File: src/rtl/dma_dispatch_pkg.sv
// Shared definitions for the DMA dispatch controller: DMA word field layout,
// the dispatch FSM state encoding and the packed DMA word type.
package dma_dispatch_pkg;

  localparam int PAYLOAD_MSB = 31;
  localparam int PAYLOAD_LSB = 8;
  localparam int EN_BIT      = 7;
  localparam int SEL_MSB     = 2;
  localparam int SEL_LSB     = 0;

  typedef enum logic [1:0] {
    IDLE,
    ISSUE,
    WAIT
  } state_t;

  typedef struct packed {
    logic [PAYLOAD_MSB:PAYLOAD_LSB] payload;
    logic                           en;
    logic [EN_BIT-1:SEL_MSB+1]      rsvd;
    logic [SEL_MSB:SEL_LSB]         sel;
  } dma_word_t;

endpackage

File: src/rtl/dma_dispatch_ctrl_if.sv
// DMA input stream and per-lane output handshake bundle of dma_dispatch_ctrl.
interface dma_dispatch_ctrl_if #(
  parameter int NUM_LANES = 6,
  parameter int DATA_W    = 24
);
  import dma_dispatch_pkg::*;

  dma_word_t                   dma_word;
  logic                        dma_valid;
  logic                        dma_ready;
  logic [NUM_LANES*DATA_W-1:0] lane_data;
  logic [NUM_LANES-1:0]        lane_valid;
  logic [NUM_LANES-1:0]        lane_ready;

  modport master (
    output dma_word, dma_valid, lane_ready,
    input  dma_ready, lane_data, lane_valid
  );

  modport slave (
    input  dma_word, dma_valid, lane_ready,
    output dma_ready, lane_data, lane_valid
  );

endinterface

File: src/rtl/dma_word_fifo.sv
// Synchronous word FIFO (power-of-two depth) with occupancy count and
// asynchronous active-high reset of the control state.
module dma_word_fifo #(
  parameter  int WIDTH = 32,
  parameter  int DEPTH = 4,
  localparam int AW    = $clog2(DEPTH)
) (
  input  logic             i_clk,
  input  logic             i_rst,
  input  logic             i_push,
  input  logic [WIDTH-1:0] i_wdata,
  input  logic             i_pop,
  output logic [WIDTH-1:0] o_rdata,
  output logic             o_full,
  output logic             o_empty,
  output logic [AW:0]      o_count
);

  logic [WIDTH-1:0] r_mem [DEPTH];
  logic [AW-1:0]    r_wr_ptr;
  logic [AW-1:0]    r_rd_ptr;
  logic [AW:0]      r_count;
  logic             w_do_push;
  logic             w_do_pop;

  assign o_full    = (r_count == (AW+1)'(DEPTH));
  assign o_empty   = (r_count == '0);
  assign w_do_push = i_push && !o_full;
  assign w_do_pop  = i_pop && !o_empty;
  assign o_rdata   = r_mem[r_rd_ptr];
  assign o_count   = r_count;

  always_ff @(posedge i_clk or posedge i_rst) begin
    if (i_rst) begin
      r_wr_ptr <= '0;
      r_rd_ptr <= '0;
      r_count  <= '0;
    end else begin
      if (w_do_push) r_wr_ptr <= r_wr_ptr + AW'(1);
      if (w_do_pop)  r_rd_ptr <= r_rd_ptr + AW'(1);
      r_count <= r_count + (AW+1)'(w_do_push) - (AW+1)'(w_do_pop);
    end
  end

  // Storage carries data only, so it is left out of reset.
  always_ff @(posedge i_clk) begin
    if (w_do_push) r_mem[r_wr_ptr] <= i_wdata;
  end

endmodule

File: src/rtl/dma_dispatch_ctrl.sv
// Buffers DMA words and delivers each payload to one of NUM_LANES lanes, one
// word in flight at a time. Optional stall timeout: `define DISPATCH_TIMEOUT_EN.
module dma_dispatch_ctrl
  import dma_dispatch_pkg::*;
#(
  parameter int NUM_LANES   = 6,
  parameter int FIFO_DEPTH  = 4,
  parameter int DATA_W      = 24,
  parameter int TIMEOUT_CYC = 255
) (
  input  logic               clk,
  input  logic               rst,
  dma_dispatch_ctrl_if.slave bus,
  output logic [7:0]         drop_count,
  output logic               bad_sel,
  output logic               timeout,
  output logic               busy
);

  localparam int CNT_W = $clog2(FIFO_DEPTH) + 1;

  state_t                      r_state, w_state_nxt;
  dma_word_t                   w_head;
  logic                        w_push, w_pop, w_full, w_empty;
  logic [CNT_W-1:0]            w_cnt;
  logic [NUM_LANES-1:0]        r_lane_valid, w_lane_valid_nxt;
  logic [NUM_LANES*DATA_W-1:0] r_lane_data, w_lane_data_nxt;
  logic [7:0]                  r_drop;
  logic                        r_bad;
  logic                        w_drop_inc, w_bad_set, w_hs, w_sel_ok, w_expire;
  logic                        w_unused_rsvd;

  function automatic logic [7:0] sat_inc8(input logic [7:0] v);
    return (v == 8'hFF) ? v : v + 8'd1;
  endfunction

  // A pop in the same cycle never frees a slot for a push into a full FIFO.
  assign bus.dma_ready = !w_full && !rst;
  assign w_push        = bus.dma_valid && bus.dma_ready;

  dma_word_fifo #(
    .WIDTH ($bits(dma_word_t)),
    .DEPTH (FIFO_DEPTH)
  ) u_fifo (
    .i_clk   (clk),
    .i_rst   (rst),
    .i_push  (w_push),
    .i_wdata (bus.dma_word),
    .i_pop   (w_pop),
    .o_rdata (w_head),
    .o_full  (w_full),
    .o_empty (w_empty),
    .o_count (w_cnt)
  );

  assign w_unused_rsvd = ^w_head.rsvd;
  assign w_sel_ok      = int'(w_head.sel) < NUM_LANES;
  assign w_hs          = |(r_lane_valid & bus.lane_ready);

`ifdef DISPATCH_TIMEOUT_EN
  logic [7:0] r_stall;
  logic       r_timeout;

  assign w_expire = (r_state == WAIT) && !w_hs && (r_stall == 8'(TIMEOUT_CYC - 1));
  assign timeout  = r_timeout;

  always_ff @(posedge clk or posedge rst) begin
    if (rst) begin
      r_stall   <= '0;
      r_timeout <= 1'b0;
    end else begin
      if (r_state == ISSUE)                r_stall <= '0;
      else if (r_state == WAIT && !w_hs)   r_stall <= r_stall + 8'd1;
      if (w_expire)                        r_timeout <= 1'b1;
    end
  end
`else
  assign w_expire = 1'b0;
  assign timeout  = 1'b0;
`endif

  always_comb begin
    w_state_nxt      = r_state;
    w_pop            = 1'b0;
    w_lane_valid_nxt = r_lane_valid;
    w_lane_data_nxt  = r_lane_data;
    w_drop_inc       = 1'b0;
    w_bad_set        = 1'b0;
    unique case (r_state)
      IDLE: if (!w_empty) w_state_nxt = ISSUE;
      // ISSUE is only ever entered with at least one word buffered.
      ISSUE: begin
        w_pop = 1'b1;
        if (w_head.en && w_sel_ok) begin
          for (int i = 0; i < NUM_LANES; i++) begin
            if (int'(w_head.sel) == i) begin
              w_lane_valid_nxt[i]                  = 1'b1;
              w_lane_data_nxt[i*DATA_W +: DATA_W]  = DATA_W'(w_head.payload);
            end
          end
          w_state_nxt = WAIT;
        end else begin
          w_drop_inc  = 1'b1;
          w_bad_set   = w_head.en;
          w_state_nxt = (w_cnt > CNT_W'(1)) ? ISSUE : IDLE;
        end
      end
      WAIT: begin
        if (w_hs || w_expire) begin
          w_lane_valid_nxt = '0;
          w_drop_inc       = w_expire;
          w_state_nxt      = w_empty ? IDLE : ISSUE;
        end
      end
      default: w_state_nxt = IDLE;
    endcase
  end

  always_ff @(posedge clk or posedge rst) begin
    if (rst) begin
      r_state      <= IDLE;
      r_lane_valid <= '0;
      r_lane_data  <= '0;
      r_drop       <= '0;
      r_bad        <= 1'b0;
    end else begin
      r_state      <= w_state_nxt;
      r_lane_valid <= w_lane_valid_nxt;
      r_lane_data  <= w_lane_data_nxt;
      if (w_drop_inc) r_drop <= sat_inc8(r_drop);
      if (w_bad_set)  r_bad  <= 1'b1;
    end
  end

  assign bus.lane_valid = r_lane_valid;
  assign bus.lane_data  = r_lane_data;
  assign drop_count     = r_drop;
  assign bad_sel        = r_bad;
  assign busy           = !w_empty || (r_state != IDLE);

endmodule

File: src/flat_wrapper.sv
// flat-port wrapper written by rule: the top's interface ports become plain ports
module dma_dispatch_ctrl_flat import dma_dispatch_pkg::*;
#(
  parameter int NUM_LANES   = 6,
  parameter int FIFO_DEPTH  = 4,
  parameter int DATA_W      = 24,
  parameter int TIMEOUT_CYC = 255
)
  (clk, rst, drop_count, bad_sel, timeout, busy, bus_dma_word, bus_dma_valid, bus_lane_ready, bus_dma_ready, bus_lane_data, bus_lane_valid);
  dma_dispatch_ctrl_if #(.NUM_LANES(NUM_LANES), .DATA_W(DATA_W)) bus_i ();
  input  logic clk;
  input  logic rst;
  output logic [7:0] drop_count;
  output logic bad_sel;
  output logic timeout;
  output logic busy;
  input wire logic [$bits(bus_i.dma_word)-1:0] bus_dma_word;
  input wire logic [$bits(bus_i.dma_valid)-1:0] bus_dma_valid;
  input wire logic [$bits(bus_i.lane_ready)-1:0] bus_lane_ready;
  output wire logic [$bits(bus_i.dma_ready)-1:0] bus_dma_ready;
  output wire logic [$bits(bus_i.lane_data)-1:0] bus_lane_data;
  output wire logic [$bits(bus_i.lane_valid)-1:0] bus_lane_valid;
  assign bus_i.dma_word = bus_dma_word;
  assign bus_i.dma_valid = bus_dma_valid;
  assign bus_i.lane_ready = bus_lane_ready;
  assign bus_dma_ready = bus_i.dma_ready;
  assign bus_lane_data = bus_i.lane_data;
  assign bus_lane_valid = bus_i.lane_valid;
  dma_dispatch_ctrl #(.NUM_LANES(NUM_LANES), .FIFO_DEPTH(FIFO_DEPTH), .DATA_W(DATA_W), .TIMEOUT_CYC(TIMEOUT_CYC)) u_core (.clk(clk), .rst(rst), .bus(bus_i), .drop_count(drop_count), .bad_sel(bad_sel), .timeout(timeout), .busy(busy));
endmodule
File: config.mk
export PLATFORM = ihp-sg13g2
export DESIGN_NAME = dma_dispatch_ctrl_flat
export DESIGN_NICKNAME = d
export VERILOG_FILES = /design/src/rtl/dma_dispatch_pkg.sv /design/src/rtl/dma_dispatch_ctrl_if.sv /design/src/rtl/dma_word_fifo.sv /design/src/rtl/dma_dispatch_ctrl.sv /design/src/flat_wrapper.sv
export SDC_FILE = /design/constraint.sdc
export NUM_CORES = 1
export LEC_CHECK = 0
export CAP_MARGIN = 15
export CORE_MARGIN = 17
export CORE_UTILIZATION = 48
export CTS_BUF_LIST = sg13g2_buf_8
export CTS_CLUSTER_SIZE = 8
export DETAILED_ROUTE_END_ITERATION = 8
export DONT_BUFFER_PORTS = 1
export GPL_TIMING_DRIVEN = 0
export PLACE_DENSITY = 0.66
export SLEW_MARGIN = 20
export SYNTH_ARGS = -nofsm -noshare
export SYNTH_HDL_FRONTEND = slang
export SYNTH_SLANG_ARGS = --single-unit
File: constraint.sdc
create_clock -name clk -period 6.6 [get_ports clk]
set_clock_uncertainty 0.2 [all_clocks]
set_input_delay 0.66 -clock clk [delete_from_list [all_inputs] [get_ports clk]]
set_output_delay 0.66 -clock clk [all_outputs]
set_load 0.1 [all_outputs]
; ---- Word level (Yosys, flattened, before mapping)
; Memories as Yosys holds them, arrays and structs flattened.
; Index checks and enable logic that the tools add are counted.
[op_classes]
n_addsub = 5
order_cmp = 2
eq_ne = 18
mux = 22
n_bitwise = 2
reduce_logical = 29
[ops]
columns = cell, count
row1 = $reduce_and 4->1, 6
row2 = $reduce_and 3->1, 6
row3 = $ne 2x1->1 const B, 8
row4 = $eq 3x3->1 const B, 5
row5 = $mux 1, 15
row6 = $mux 6, 2
row7 = $pmux 6 s2, 1
row8 = $add 8x1->8 const B, 1
row9 = $eq 8x8->1 const B, 1
row10 = $and 6x6->6, 1
row11 = $logic_not 3->1, 2
row12 = $mux 2, 3
row13 = $pmux 2 s3, 1
row14 = $reduce_or 6->1, 1
row15 = $logic_and 1x1->1, 5
row16 = $add 2x1->2 const B, 2
row17 = $reduce_and 2->1, 2
row18 = $reduce_bool 2->1, 2
row19 = $add 3x1->3, 1
row20 = $eq 3x2->1 const B, 1
row21 = $gt 3x1->1 const B, 1
row22 = $logic_not 1->1, 3
row23 = $lt 3x3->1 const B, 1
row24 = $sub 3x1->3, 1
row25 = other kinds (6), 6
[word_totals]
ff_bits = 168
mem_bits_rw = 128
out_inout_bits = 162
wordCells = 97
memories = 1
[mem_list]
columns = name, words, word_bits, read_ports, rd_ports_with_merged_regs, write_ports, line
row1 = u_core.u_fifo.r_mem, 4, 32, 1, 0, 1, dma_word_fifo.sv:19  ; logic [WIDTH-1:0] r_mem [DEPTH];

; ---- Logic depth before layout (Yosys ltp)
; Gate-level depths: netlist (run 1).
[depth]
ltp_word = 7
mapped_depth = 10
ltp_nobuf = 5

; ---- Modules after synthesis
; A second synthesis (run 1) with hierarchy kept.
[hier_totals]
cells_unflattened = 769
area_unflattened_um2 = 22747.0
[by_module_without_submodules]
columns = module, n_inst, cells_per_inst, area_each_um2, seq_area_each_um2
row1 = dma_dispatch_ctrl, 1, 405, 11722.7, 7887.2
row2 = dma_word_fifo, 1, 364, 11024.3, 6613.5

; ---- Worst setup path before layout (run 1)
; No wires, ideal clock.
[synth_timing]
path_type = input to register
start = input port rst
end = register u_core.u_fifo.r_count[2], in the netlist u_core.u_fifo.o_count[2]
setup_time_ps = 131
arrival_time_ps = 3869
required_time_ps = 6269
setup_slack_ps = 2400
stages = 4
path_buffers = 0
cell_sequence = inv_1 > nand4_1 > nor2b_1 > nor3_1
[synth_between]
elab_chain_cells = 6
[synth_lines]
columns = item, line
row1 = from (decl), flat_wrapper.sv:12  ; input logic rst;
row2 = $logic_not 1->1, dma_dispatch_ctrl.sv:38  ; assign bus.dma_ready = !w_full && !rst;
row3 = $logic_and 1x1->1, dma_dispatch_ctrl.sv:38
row4 = $logic_and 1x1->1, dma_dispatch_ctrl.sv:39  ; assign w_push = bus.dma_valid && bus.dma_ready;
row5 = $logic_and 1x1->1, dma_word_fifo.sv:28  ; assign w_do_push = i_push && !o_full;
row6 = $add 3x1->3, dma_word_fifo.sv:41  ; r_count <= r_count + (AW+1)'(w_do_push) - (AW+1)'(w_do_pop);
row7 = $sub 3x1->3, dma_word_fifo.sv:41
row8 = to (signal assigned), dma_word_fifo.sv:41
row9 = to (decl), dma_word_fifo.sv:22  ; logic [AW:0] r_count;
; Every way passes these cells.
; A chain may end at the register's enable or synchronous reset.

; ---- Worst setup path after layout (run 1)
[layout_timing]
start = input port rst
end = memory u_core.u_fifo.r_mem[0][28]
[layout_between]
elab_chain_cells = 6
[layout_lines]
columns = item, line
row1 = $logic_not 1->1, dma_dispatch_ctrl.sv:38
row2 = $logic_and 1x1->1, dma_dispatch_ctrl.sv:38
row3 = $logic_and 1x1->1, dma_dispatch_ctrl.sv:39
row4 = $logic_and 1x1->1, dma_word_fifo.sv:28
row5 = $mux 1, dma_word_fifo.sv:47  ; if (w_do_push) r_mem[r_wr_ptr] <= i_wdata;
row6 = $mux 1 (implied by the code), dma_word_fifo.sv:47
row7 = to (decl), dma_word_fifo.sv:19
; Every way passes these cells.

==> out/metrics.csv, run 1 <==
stage;metric;value;unit
logic_synthesis;synth_cells;723;
grt;metal3_usage;14.49;%
critical_path;crit_type;in2reg;
min_path;hp-class;reg2reg;
outcome;status;completed;
grt;grt_usage;9.325;%
cts;hold_buffers;0;
grt;grt_remaining_overflow;0;
logic_synthesis;yosys.cell_types.count;32;
critical_path;start_kind;input port;
logic_synthesis;syn-cell-area;21340;sq um
critical_path;critPathMaxStageDelay;0.37;ns
grt;grt_use_metal4;0.08661;%
run;maxCapViolCount;0;
finish;fin_nets;979;
cts;cts_resized;0;
grt;grt_pass1_vias;7007;
placement;io_buffer_count;0;
min_path;whs_path_depth;1;
grt;top_usage_layer;Metal2;
logic_synthesis;yosys_most_used_dff;dfrbpq_1;
timing;rsz0062_at_grt;no;
critical_path;reg2reg_from;u_core.u_fifo.o_count[1];
cts;cts_tree;done;
timing;finalSetupViolCount;0;
cts;htree_num_levels;3;
drt;drt_iter0_markers;371;
logic_synthesis;yosysWarningCount;1;
critical_path;cp_common_cell;buf_1;
cts;clk_latency;0.29;ns
critical_path;reg2reg_depth;10;
timing;drv_fanout;0;
drt;drtPass1Iterations;4;
drt;drtAntennaViolNets;0;
logic_synthesis;synth.area.top_cells;dfrbpq_1 64%, mux2_1 22%, mux4_1 5.0%, buf_8 2.5%, buf_4 0.88%;
finish;syn2layout_area_growth;11.16;%
logic_synthesis;syn_area_per_cell;29.52;sq um
finish;fin_cells;941;
die;core_area;43710;sq um
min_path;min-delay-start;u_core.u_fifo.r_mem[3][14];
die;tapCellCount;0;
critical_path;crit_buf_inv;4;
grt;antenna_found_initial;0;
pwr;power.density;306.9;nW/um^2
timing;fin_setup_tns;0;ns
die;dieArea;59960;sq um
logic_synthesis;yosysSeqAreaShare;64.26;%
drt;wirelength;42690;microns
cts;cts.clk_slew.worst_paths;0.03;ns
critical_path;crit_chain;a21oi_2 > nand2_1 > nor3_1 > buf_2 > buf_1 > buf_8 > buf_1 > mux2_1;
min_path;hold_end;u_core.u_fifo.r_mem[3][14];
critical_path;crit_slowest_cell;a21oi_2;
die;dieHeight;244.9;microns
timing;fmax;396.6;MHz
finish;final_cell_mix;280 x dfrbpq_1, 260 x mux2_1, 112 x tiehi;
critical_path;cp.arrival;2.49;ns
critical_path;reg2reg_setup_slack;4.12;ns
logic_synthesis;synth_top_area_share;64.26;%
logic_synthesis;yosys_register_bits;280;
finish;diodes;0;
critical_path;reg2reg_to;u_core.u_fifo.r_mem[0][28];
finish;drive_gt1_share;10.10;%
timing;finalCriticalPeriod;2.522;ns
cts;numCtsBuffers;44;
grt;grt_max_degree;9;
timing;fin_crit_sh;38.21;%
drt;vias;6299;
timing;hold_violations;0;
cts;cts_setup_buffers;0;
logic_synthesis;synth_top_area_cell;dfrbpq_1;
critical_path;crit_required;6.56;ns
finish;layout_commonest_cell;dfrbpq_1;
drt;wire_per_inst;45.37;microns
die;die_w;244.9;microns
drt;post-route-drc-count;0;
critical_path;cpLargestDelayFamily;buffers and inverters;
placement;placed_cells;892;
die;num_io_pins;203;
placement;dp_hpwl;33750;microns
drt;vias_per_cell;6.694;
pwr;ir_worst_vdd;3130;uV
placement;place.gp.congestion;0.5531;
cts;clock_sinks;280;
grt;grtUsagemetal2;23.75;%
die;num_rows;55;
critical_path;endpoint_kind;flip-flop;
timing;maxSlewViolCount;0;
pwr;power.leakage;1419;nW
timing;tightest_slew;0.8891;ns
cts;clockRootBuffer;buf_8;
grt;grt_pass1_wl;62350;microns
cts;clock_path_buffers;3;
critical_path;critical_path_peak_fanout;8;
die;start_util;48.83;%
timing;max_slew_margin;64.54;%
[flip-flops by register name, indices dropped and copies added (netlist names)]
register / count
u_core.drop_count: 8
u_core.u_fifo.r_mem: 112
u_core.bus.lane_data: 144
u_core.u_fifo.o_count: 3
u_core.r_state: 2
u_core.bad_sel: 1
u_core.bus.lane_valid: 6
u_core.u_fifo.r_wr_ptr: 2
u_core.u_fifo.r_rd_ptr: 2
[cells in the mapped netlist, types with 3 or more instances]
master,count
inv_1,11
buf_8,23
or2_1,3
o21ai_1,9
xnor2_1,6
nor2_1,10
nor3_1,4
and2_1,3
nand4_1,3
buf_4,13
mux2_1,260
a21oi_1,10
nor2b_1,3
nand3b_1,5
buf_1,4
mux4_1,28
nand2b_1,6
buf_2,4
nand2_1,14
dfrbpq_1,280
a22oi_1,3
nand3_1,6
[how the worst max path moves through the flow]
stage / start / endpoint / cells after the start
floorplan: rst / u_core.u_fifo.o_count[2] / 4
global placement: rst / u_core.u_fifo.o_count[2] / 4
detailed placement: rst / u_core.u_fifo.r_mem[0][28] / 8
CTS: rst / u_core.u_fifo.r_mem[0][28] / 8
global route: u_core.u_fifo.o_count[1] / u_core.u_fifo.r_mem[0][28] / 10
finish: rst / u_core.u_fifo.r_mem[0][28] / 8
[power by group]
part	switching (mW)	internal (mW)
logic	0.613	0.778
clock network	0.418	0.546
registers	1.60	3.32
total	2.63	4.65
[through the flow]
stage / instance area, sq um / worst slack (ns) / hold WS (ns) / power [mW] / util, %
4_1_cts: 23730 / 4.039 / 0.1185 / 7.313 / 54.28
5_1_grt: 23730 / 3.957 / 0.1253 / 7.526 / 54.28
2_1_floorplan: 22150 / 2.400 / 0.09858 / 5.878 / -
6_report: 23730 / 4.078 / 0.1158 / 7.281 / 54.28
3_3_place_gp: 22150 / 1.644 / 0.1081 / 6.262 / 50.68
3_5_place_dp: 22570 / 3.740 / 0.1097 / 6.358 / 51.64
[kinds of logic after synthesis]
| family | synth area share (%) |
|---|---|
| and+or+nand+nor | 2.848 |
| DFF | 64.26 |
| AOI/OAI and AO/OA | 1.164 |
| xor gates and xnor gates | 0.5440 |
| muxes | 27.10 |
| buffers and inverters | 4.012 |
| other | 0.06800 |
[worst reg2reg max path, stage delays in order (launching register included)]
cell      delay (ns)
dfrbpq_1        0.19
buf_8           0.08
nor2_1          0.04
a21oi_2         0.40
nand2_1         0.24
nor3_1          0.13
buf_2           0.13
buf_1           0.29
buf_8           0.17
buf_1           0.27
mux2_1          0.23
[layout make-up]
class                      count  area [sq um]
timing repair buffer          58         420.9
multi-input combinational    386          6757
fill                        2179         19980
tie                          113         820.1
sequential                   280         13720
buffer                        44         796.5
inverter                      11         59.88
clock buffer                  49          1156
[metal layers]
metal / wire length, microns / share of wire (%)
Metal2: 23660 / 55
Metal4: 506 / 1.2
Metal5: 0 / 0
Metal3: 18530 / 43
No activity file was read; power rests on OpenSTA's default activity.
==> inputs of run 2 (changes only) <==
==> constraint.sdc (replaced) <==
create_clock -name clk -period 2.6 [get_ports clk]
set_clock_uncertainty 0.2 [all_clocks]
set_input_delay 0.26 -clock clk [delete_from_list [all_inputs] [get_ports clk]]
set_output_delay 0.26 -clock clk [all_outputs]
set_load 0.1 [all_outputs]
==> out/metrics.csv, run 2 (synthesis results as in run 1) <==
stage;metric;value;unit;change
drt;wire_per_inst;44.34;microns;-2.3%
drt;vias;6488;;+3.0%
die;core_area;43710;sq um;unchanged
pwr;total_power;18.55;mW;+150%
critical_path;cp.arrival;2.48;ns;about the same
finish;fin_nets;1009;;+3.1%
timing;finalCriticalPeriod;2.511;ns;
cts;clockRootBuffer;buf_8;;
placement;placed_cell_area;22580;sq um;about the same
die;num_rows;55;;unchanged
cts;numCtsBuffers;44;;unchanged
cts;clock_sinks;280;;unchanged
critical_path;cpLargestDelayFamily;buffers and inverters;;
critical_path;crit_chain;buf_8 > nor2_1 > a21oi_2 > nand2_1 > nor3_1 > buf_2 > buf_1 > buf_8 > buf_1 > mux2_1;;
drt;post-route-drc-count;0;;unchanged
placement;dp_hpwl;33690;microns;-0.18%
drt;drt_iter0_markers;296;;-20%
critical_path;crit_required;2.56;ns;-4.00 ns
finish;drive_gt1_share;9.887;%;-0.21 points
timing;maxSlewViolCount;0;;unchanged
pwr;power_switching;6.724;mW;+160%
pwr;p_int;11.82;mW;+150%
pwr;power.density;766.1;nW/um^2;+150%
grt;grt_max_degree;9;;unchanged
finish;layout_commonest_cell;dfrbpq_1;;
run;maxCapViolCount;0;;unchanged
critical_path;crit_slowest_cell;a21oi_2;;
pwr;seqPwrFrac;67.4;%;-0.2 points
timing;hold_violations;0;;unchanged
drt;vias_per_cell;6.682;;-0.18%
cts;htree_num_levels;3;;unchanged
timing;drv_fanout;0;;unchanged
critical_path;endpoint_kind;flip-flop;;
die;num_io_pins;203;;unchanged
grt;grt_usage;9.439;%;+0.11 points
die;dieArea;59960;sq um;unchanged
critical_path;critical_path_peak_fanout;8;;unchanged
die;dieHeight;244.9;microns;unchanged
timing;fin_crit_sh;96.59;%;
timing;holdWs;0.04935;ns;-0.06648 ns
cts;cts_tree;done;;
drt;wirelength;43050;microns;+0.85%
grt;antenna_found_initial;0;;unchanged
finish;final_cell_mix;280 x dfrbpq_1, 260 x mux2_1, 112 x tiehi;;
finish;syn2layout_area_growth;13.42;%;
cts;clk_latency;0.29;ns;about the same
pwr;switching_share;36.26;%;+0.11 points
critical_path;critPathMaxStageDelay;0.41;ns;+0.04 ns
timing;tightest_slew;0.9193;ns;+0.03024 ns
cts;cts.clk_slew.worst_paths;0.03;ns;about the same
pwr;power.leakage;1394;nW;-1.8%
die;die_w;244.9;microns;unchanged
critical_path;crit_buf_inv;5;;+1
min_path;whs_path_depth;3;;+2
die;tapCellCount;0;;unchanged
timing;max_slew_margin;63.34;%;-1.2 points
drt;drtAntennaViolNets;0;;unchanged
cts;cts_setup_buffers;0;;unchanged
critical_path;start_kind;flip-flop;;
critical_path;cp_num_cells;10;;+2
pwr;combPwrFrac;19.4;%;+0.3 points
grt;grt_pass1_wl;63580;microns;+2.0%
placement;io_buffer_count;0;;unchanged
die;start_util;48.83;%;unchanged
min_path;hp-class;in2reg;;
pwr;clkPwrFrac;13.2;%;about the same
timing;fmax;398.2;MHz;
pwr;ir_worst_vdd;11030;uV;+250%
timing;fin_setup_tns;0;ns;unchanged
grt;grt_remaining_overflow;0;;unchanged
critical_path;crit_type;reg2reg;;
finish;diodes;0;;unchanged
placement;place.gp.congestion;0.5368;;-2.9%
finish;fin_area;24210;sq um;+2.0%
timing;rsz0062_at_grt;no;;
drt;drtPass1Iterations;4;;unchanged
outcome;status;completed;;
finish;largest_reg_flops;144;;unchanged
cts;clock_path_buffers;3;;unchanged
critical_path;reg2reg_depth;10;;unchanged
timing;finalSetupViolCount;0;;unchanged
grt;grt_pass1_vias;7201;;+2.8%
run 2: cell types whose count changed in the layout (fill, tap and decap cells not counted), sizes merged:
cell | previous run | this run
buf | 151 | 152
dlygate4sd3 | 0 | 29
run 2: worst paths after layout:
| kind | endpoint | slack, ns | from |
|---|---|---|---|
| max | u_core.u_fifo.r_mem[0][27] | 0.09 | u_core.u_fifo.o_count[1] |
| min | u_core.u_fifo.o_count[2] | 0.05 | bus_dma_valid |
| max reg2reg | u_core.u_fifo.r_mem[0][27] | 0.09 | u_core.u_fifo.o_count[1] |
| min reg2reg | u_core.u_fifo.r_mem[2][24] | 0.12 | u_core.u_fifo.r_mem[2][24] |
| max in group asynchronous | u_core.bus.lane_valid[1] | 0.95 | rst |
| min in group asynchronous | u_core.bus.lane_data[90] | 0.13 | rst |
run 2: power groups by stage:
| stage | logic (mW) | clock network [mW] | registers, mW |
|---|---|---|---|
| after floorplan | 2.76 | 0 | 12.1 |
| after global placement | 3.36 | 0 | 12.5 |
| after detailed placement | 3.56 | 0 | 12.6 |
| after CTS | 3.62 | 2.47 | 12.5 |
| after global routing | 3.89 | 2.63 | 12.7 |
| final | 3.60 | 2.45 | 12.5 |
run 2: worst reg2reg max path, stage by stage, from the launching register on:
cell      delay [ns]
dfrbpq_1        0.19
buf_8           0.08
nor2_1          0.05
a21oi_2         0.41
nand2_1         0.25
nor3_1          0.12
buf_2           0.15
buf_1           0.28
buf_8           0.16
buf_1           0.25
mux2_1          0.24
run 2: cell type report:
| cell class | count | area [sq um] |
|---|---|---|
| fillers | 2173 | 19500 |
| flip-flops and latches | 280 | 13720 |
| multi-input cells | 386 | 6757 |
| clock buffers | 49 | 1156 |
| repair buffers | 88 | 901.8 |
| tie cells | 113 | 820.1 |
| plain buffers | 44 | 796.5 |
| inverters | 11 | 61.69 |
run 2: routing by layer:
layer / wire (microns) / vias up / share of wire (%) / track usage (%)
Metal3: 18490 / 79 / 43 / 14.46
Metal1: - / 3249 / - / -
Metal4: 654 / 0 / 1.5 / 0.2382
Metal2: 23910 / 3160 / 56 / 24.15
Metal5: 0 / - / 0 / 0
run 2: per-stage QoR:
step | std cells | utilization (%) | setup WS [ns]
detailed placement | 893 | 51.66 | 0.1264
finish | 971 | 55.39 | 0.08869
global placement | 834 | 50.68 | -0.1937
CTS | 971 | 55.39 | 0.09206
floorplan | 834 | - | 0.1843
global route | 971 | 55.39 | 0.009957
run 2: timing repair:
item / in CTS / in global routing
gates resized for setup: 0 / 0
hold endpoints to repair: 115 / 0
hold buffers: 29 / 0
==> inputs of run 3 (changes only) <==
--- a/config.mk
+++ b/config.mk
@@ -5,7 +5,7 @@
 export SDC_FILE = /design/constraint.sdc
 export NUM_CORES = 1
 export LEC_CHECK = 0
-export CAP_MARGIN = 15
+export CAP_MARGIN = 40
 export CORE_MARGIN = 17
 export CORE_UTILIZATION = 48
 export CTS_BUF_LIST = sg13g2_buf_8
@@ -14,6 +14,7 @@
 export DONT_BUFFER_PORTS = 1
 export GPL_TIMING_DRIVEN = 0
 export PLACE_DENSITY = 0.66
+export SETUP_SLACK_MARGIN = 0.1
 export SLEW_MARGIN = 20
 export SYNTH_ARGS = -nofsm -noshare
 export SYNTH_HDL_FRONTEND = slang
==> out/metrics.csv, run 3 (synthesis results as in run 1) <==
stage;metric;value;unit;change
outcome;status;completed;;
timing;fin_crit_sh;91.38;%;-5.2 points
drt;drtAntennaViolNets;0;;unchanged
grt;grt_max_degree;9;;unchanged
timing;finalSetupViolCount;0;;unchanged
pwr;power.density;765.9;nW/um^2;about the same
critical_path;reg2reg_setup_slack;0.22;ns;+0.14 ns
die;tapCellCount;0;;unchanged
placement;io_buffer_count;0;;unchanged
timing;finalCriticalPeriod;2.376;ns;-0.1354 ns
critical_path;reg2reg_from;u_core.u_fifo.o_count[1];;
die;dieHeight;244.9;microns;unchanged
critical_path;endpoint_kind;flip-flop;;
min_path;hp-class;in2reg;;
cts;clock_sinks;280;;unchanged
min_path;min-delay-start;bus_dma_valid;;
finish;fin_nets;1009;;unchanged
finish;drive_gt1_share;10.20;%;+0.31 points
critical_path;crit_type;reg2reg;;
grt;grt_usage;9.441;%;about the same
die;dieArea;59960;sq um;unchanged
cts;clock_path_buffers;3;;unchanged
cts;numCtsBuffers;44;;unchanged
timing;maxSlewViolCount;0;;unchanged
finish;fin_cells;971;;unchanged
drt;drtPass1Iterations;4;;unchanged
finish;final_cell_mix;280 x dfrbpq_1, 260 x mux2_1, 112 x tiehi;;
placement;placed_cells;893;;unchanged
run;maxCapViolCount;0;;unchanged
timing;fmax;420.9;MHz;+5.7%
cts;cts_setup_buffers;0;;unchanged
placement;place.gp.congestion;0.5368;;unchanged
die;start_util;48.83;%;unchanged
drt;vias_per_cell;6.676;;about the same
timing;setup_slack;0.2241;ns;+0.1354 ns
critical_path;critical_path_peak_fanout;8;;unchanged
timing;tightest_slew;0.9139;ns;-0.005461 ns
critical_path;crit_required;2.57;ns;about the same
drt;wire_per_inst;44.35;microns;about the same
critical_path;start_kind;flip-flop;;
grt;grt_pass1_vias;7197;;-0.056%
finish;fillerInstances;2172;;-0.046%
finish;diodes;0;;unchanged
min_path;whs_path_depth;3;;unchanged
cts;clockRootBuffer;buf_8;;
drt;drt_iter0_markers;298;;+0.68%
placement;placed_cell_area;22580;sq um;unchanged
cts;cts_tree;done;;
grt;grt_pass1_wl;63580;microns;unchanged
die;die_w;244.9;microns;unchanged
timing;hold_violations;0;;unchanged
finish;largest_reg_flops;144;;unchanged
grt;antenna_found_initial;0;;unchanged
finish;layout_commonest_cell;dfrbpq_1;;
critical_path;cp.arrival;2.34;ns;-0.14 ns
timing;drv_fanout;0;;unchanged
cts;cts.clk_slew.worst_paths;0.03;ns;about the same
timing;max_slew_margin;63.55;%;+0.22 points
timing;rsz0062_at_grt;no;;
placement;dp_hpwl;33690;microns;unchanged
critical_path;reg2reg_to;u_core.u_fifo.r_mem[3][30];;
drt;vias;6482;;-0.092%
finish;fin_area;24220;sq um;about the same
timing;fin_setup_tns;0;ns;unchanged
finish;syn2layout_area_growth;13.45;%;about the same
die;num_rows;55;;unchanged
cts;htree_num_levels;3;;unchanged
die;core_area;43710;sq um;unchanged
drt;post-route-drc-count;0;;unchanged
finish;finish.utilization;55.40;%;about the same
pwr;ir_worst_vdd;11020;uV;about the same
cts;clk_latency;0.29;ns;about the same
drt;wirelength;43070;microns;about the same
pwr;power.leakage;1394;nW;about the same
pwr;total_power;18.55;mW;about the same
critical_path;reg2reg_depth;11;;+1
timing;holdWs;0.04080;ns;-0.008553 ns
die;num_io_pins;203;;unchanged
min_path;hold_end;u_core.u_fifo.o_count[2];;
grt;grt_remaining_overflow;0;;unchanged
placement;post-place-ws;0.1264;ns;unchanged
run 3: cell count changes in the layout (fill, tap and decap cells not counted):
cell | previous run | this run
buf_2 | 4 | 7
buf_1 | 63 | 60
run 3: repair_timing:
item	4_1_cts	5_1_grt
resized for setup	0	3
endpoints found under the setup margin	2	21
hold buffers	28	1
endpoints found under the hold margin	115	4
pin swaps	1	1
run 3: final cells by class:
cell class,instances,area (sq um),area share (%)
sequential,280,13720,56.65
inverter,11,61.69,0.2548
tie,113,820.1,3.387
clock buffer,49,1156,4.773
timing repair buffer,88,907.2,3.746
multi-input combinational,386,6757,27.90
buffer,44,796.5,3.289
run 3: worst max-delay path: stages (launching register included):
cell and delay (ns):
dfrbpq_1 0.18, buf_8 0.08, nor2_1 0.08, a21oi_2 0.32
and2_1 0.17, buf_4 0.09, nand3_1 0.05, buf_4 0.10
buf_1 0.27, buf_4 0.20, buf_1 0.26, mux2_1 0.23
run 3: power by group:
group	total (mW)	switching (mW)	internal, mW
Clock	2.45	1.07	1.39
Combinational	3.60	1.60	2.00
Sequential	12.5	4.06	8.44
Total	18.5	6.72	11.8
run 3: metal layers:
metal	global-route usage [%]	wire, microns	vias up
Metal1	-	-	3246
Metal2	24.15	23740	3142
Metal3	14.47	18480	94
Metal4	0.2382	849	0
Metal5	0	0	-
run 3: worst max-delay path by stage:
stage,start,to,cells after the start
after CTS,u_core.u_fifo.o_count[1],u_core.u_fifo.r_mem[0][27],10
after floorplan,rst,u_core.u_fifo.o_count[2],4
after detailed placement,u_core.u_fifo.o_count[1],u_core.u_fifo.r_mem[0][27],10
after global placement,rst,u_core.u_fifo.o_count[2],4
final,u_core.u_fifo.o_count[1],u_core.u_fifo.r_mem[3][30],11
after global routing,u_core.u_fifo.o_count[1],u_core.u_fifo.r_mem[2][27],11
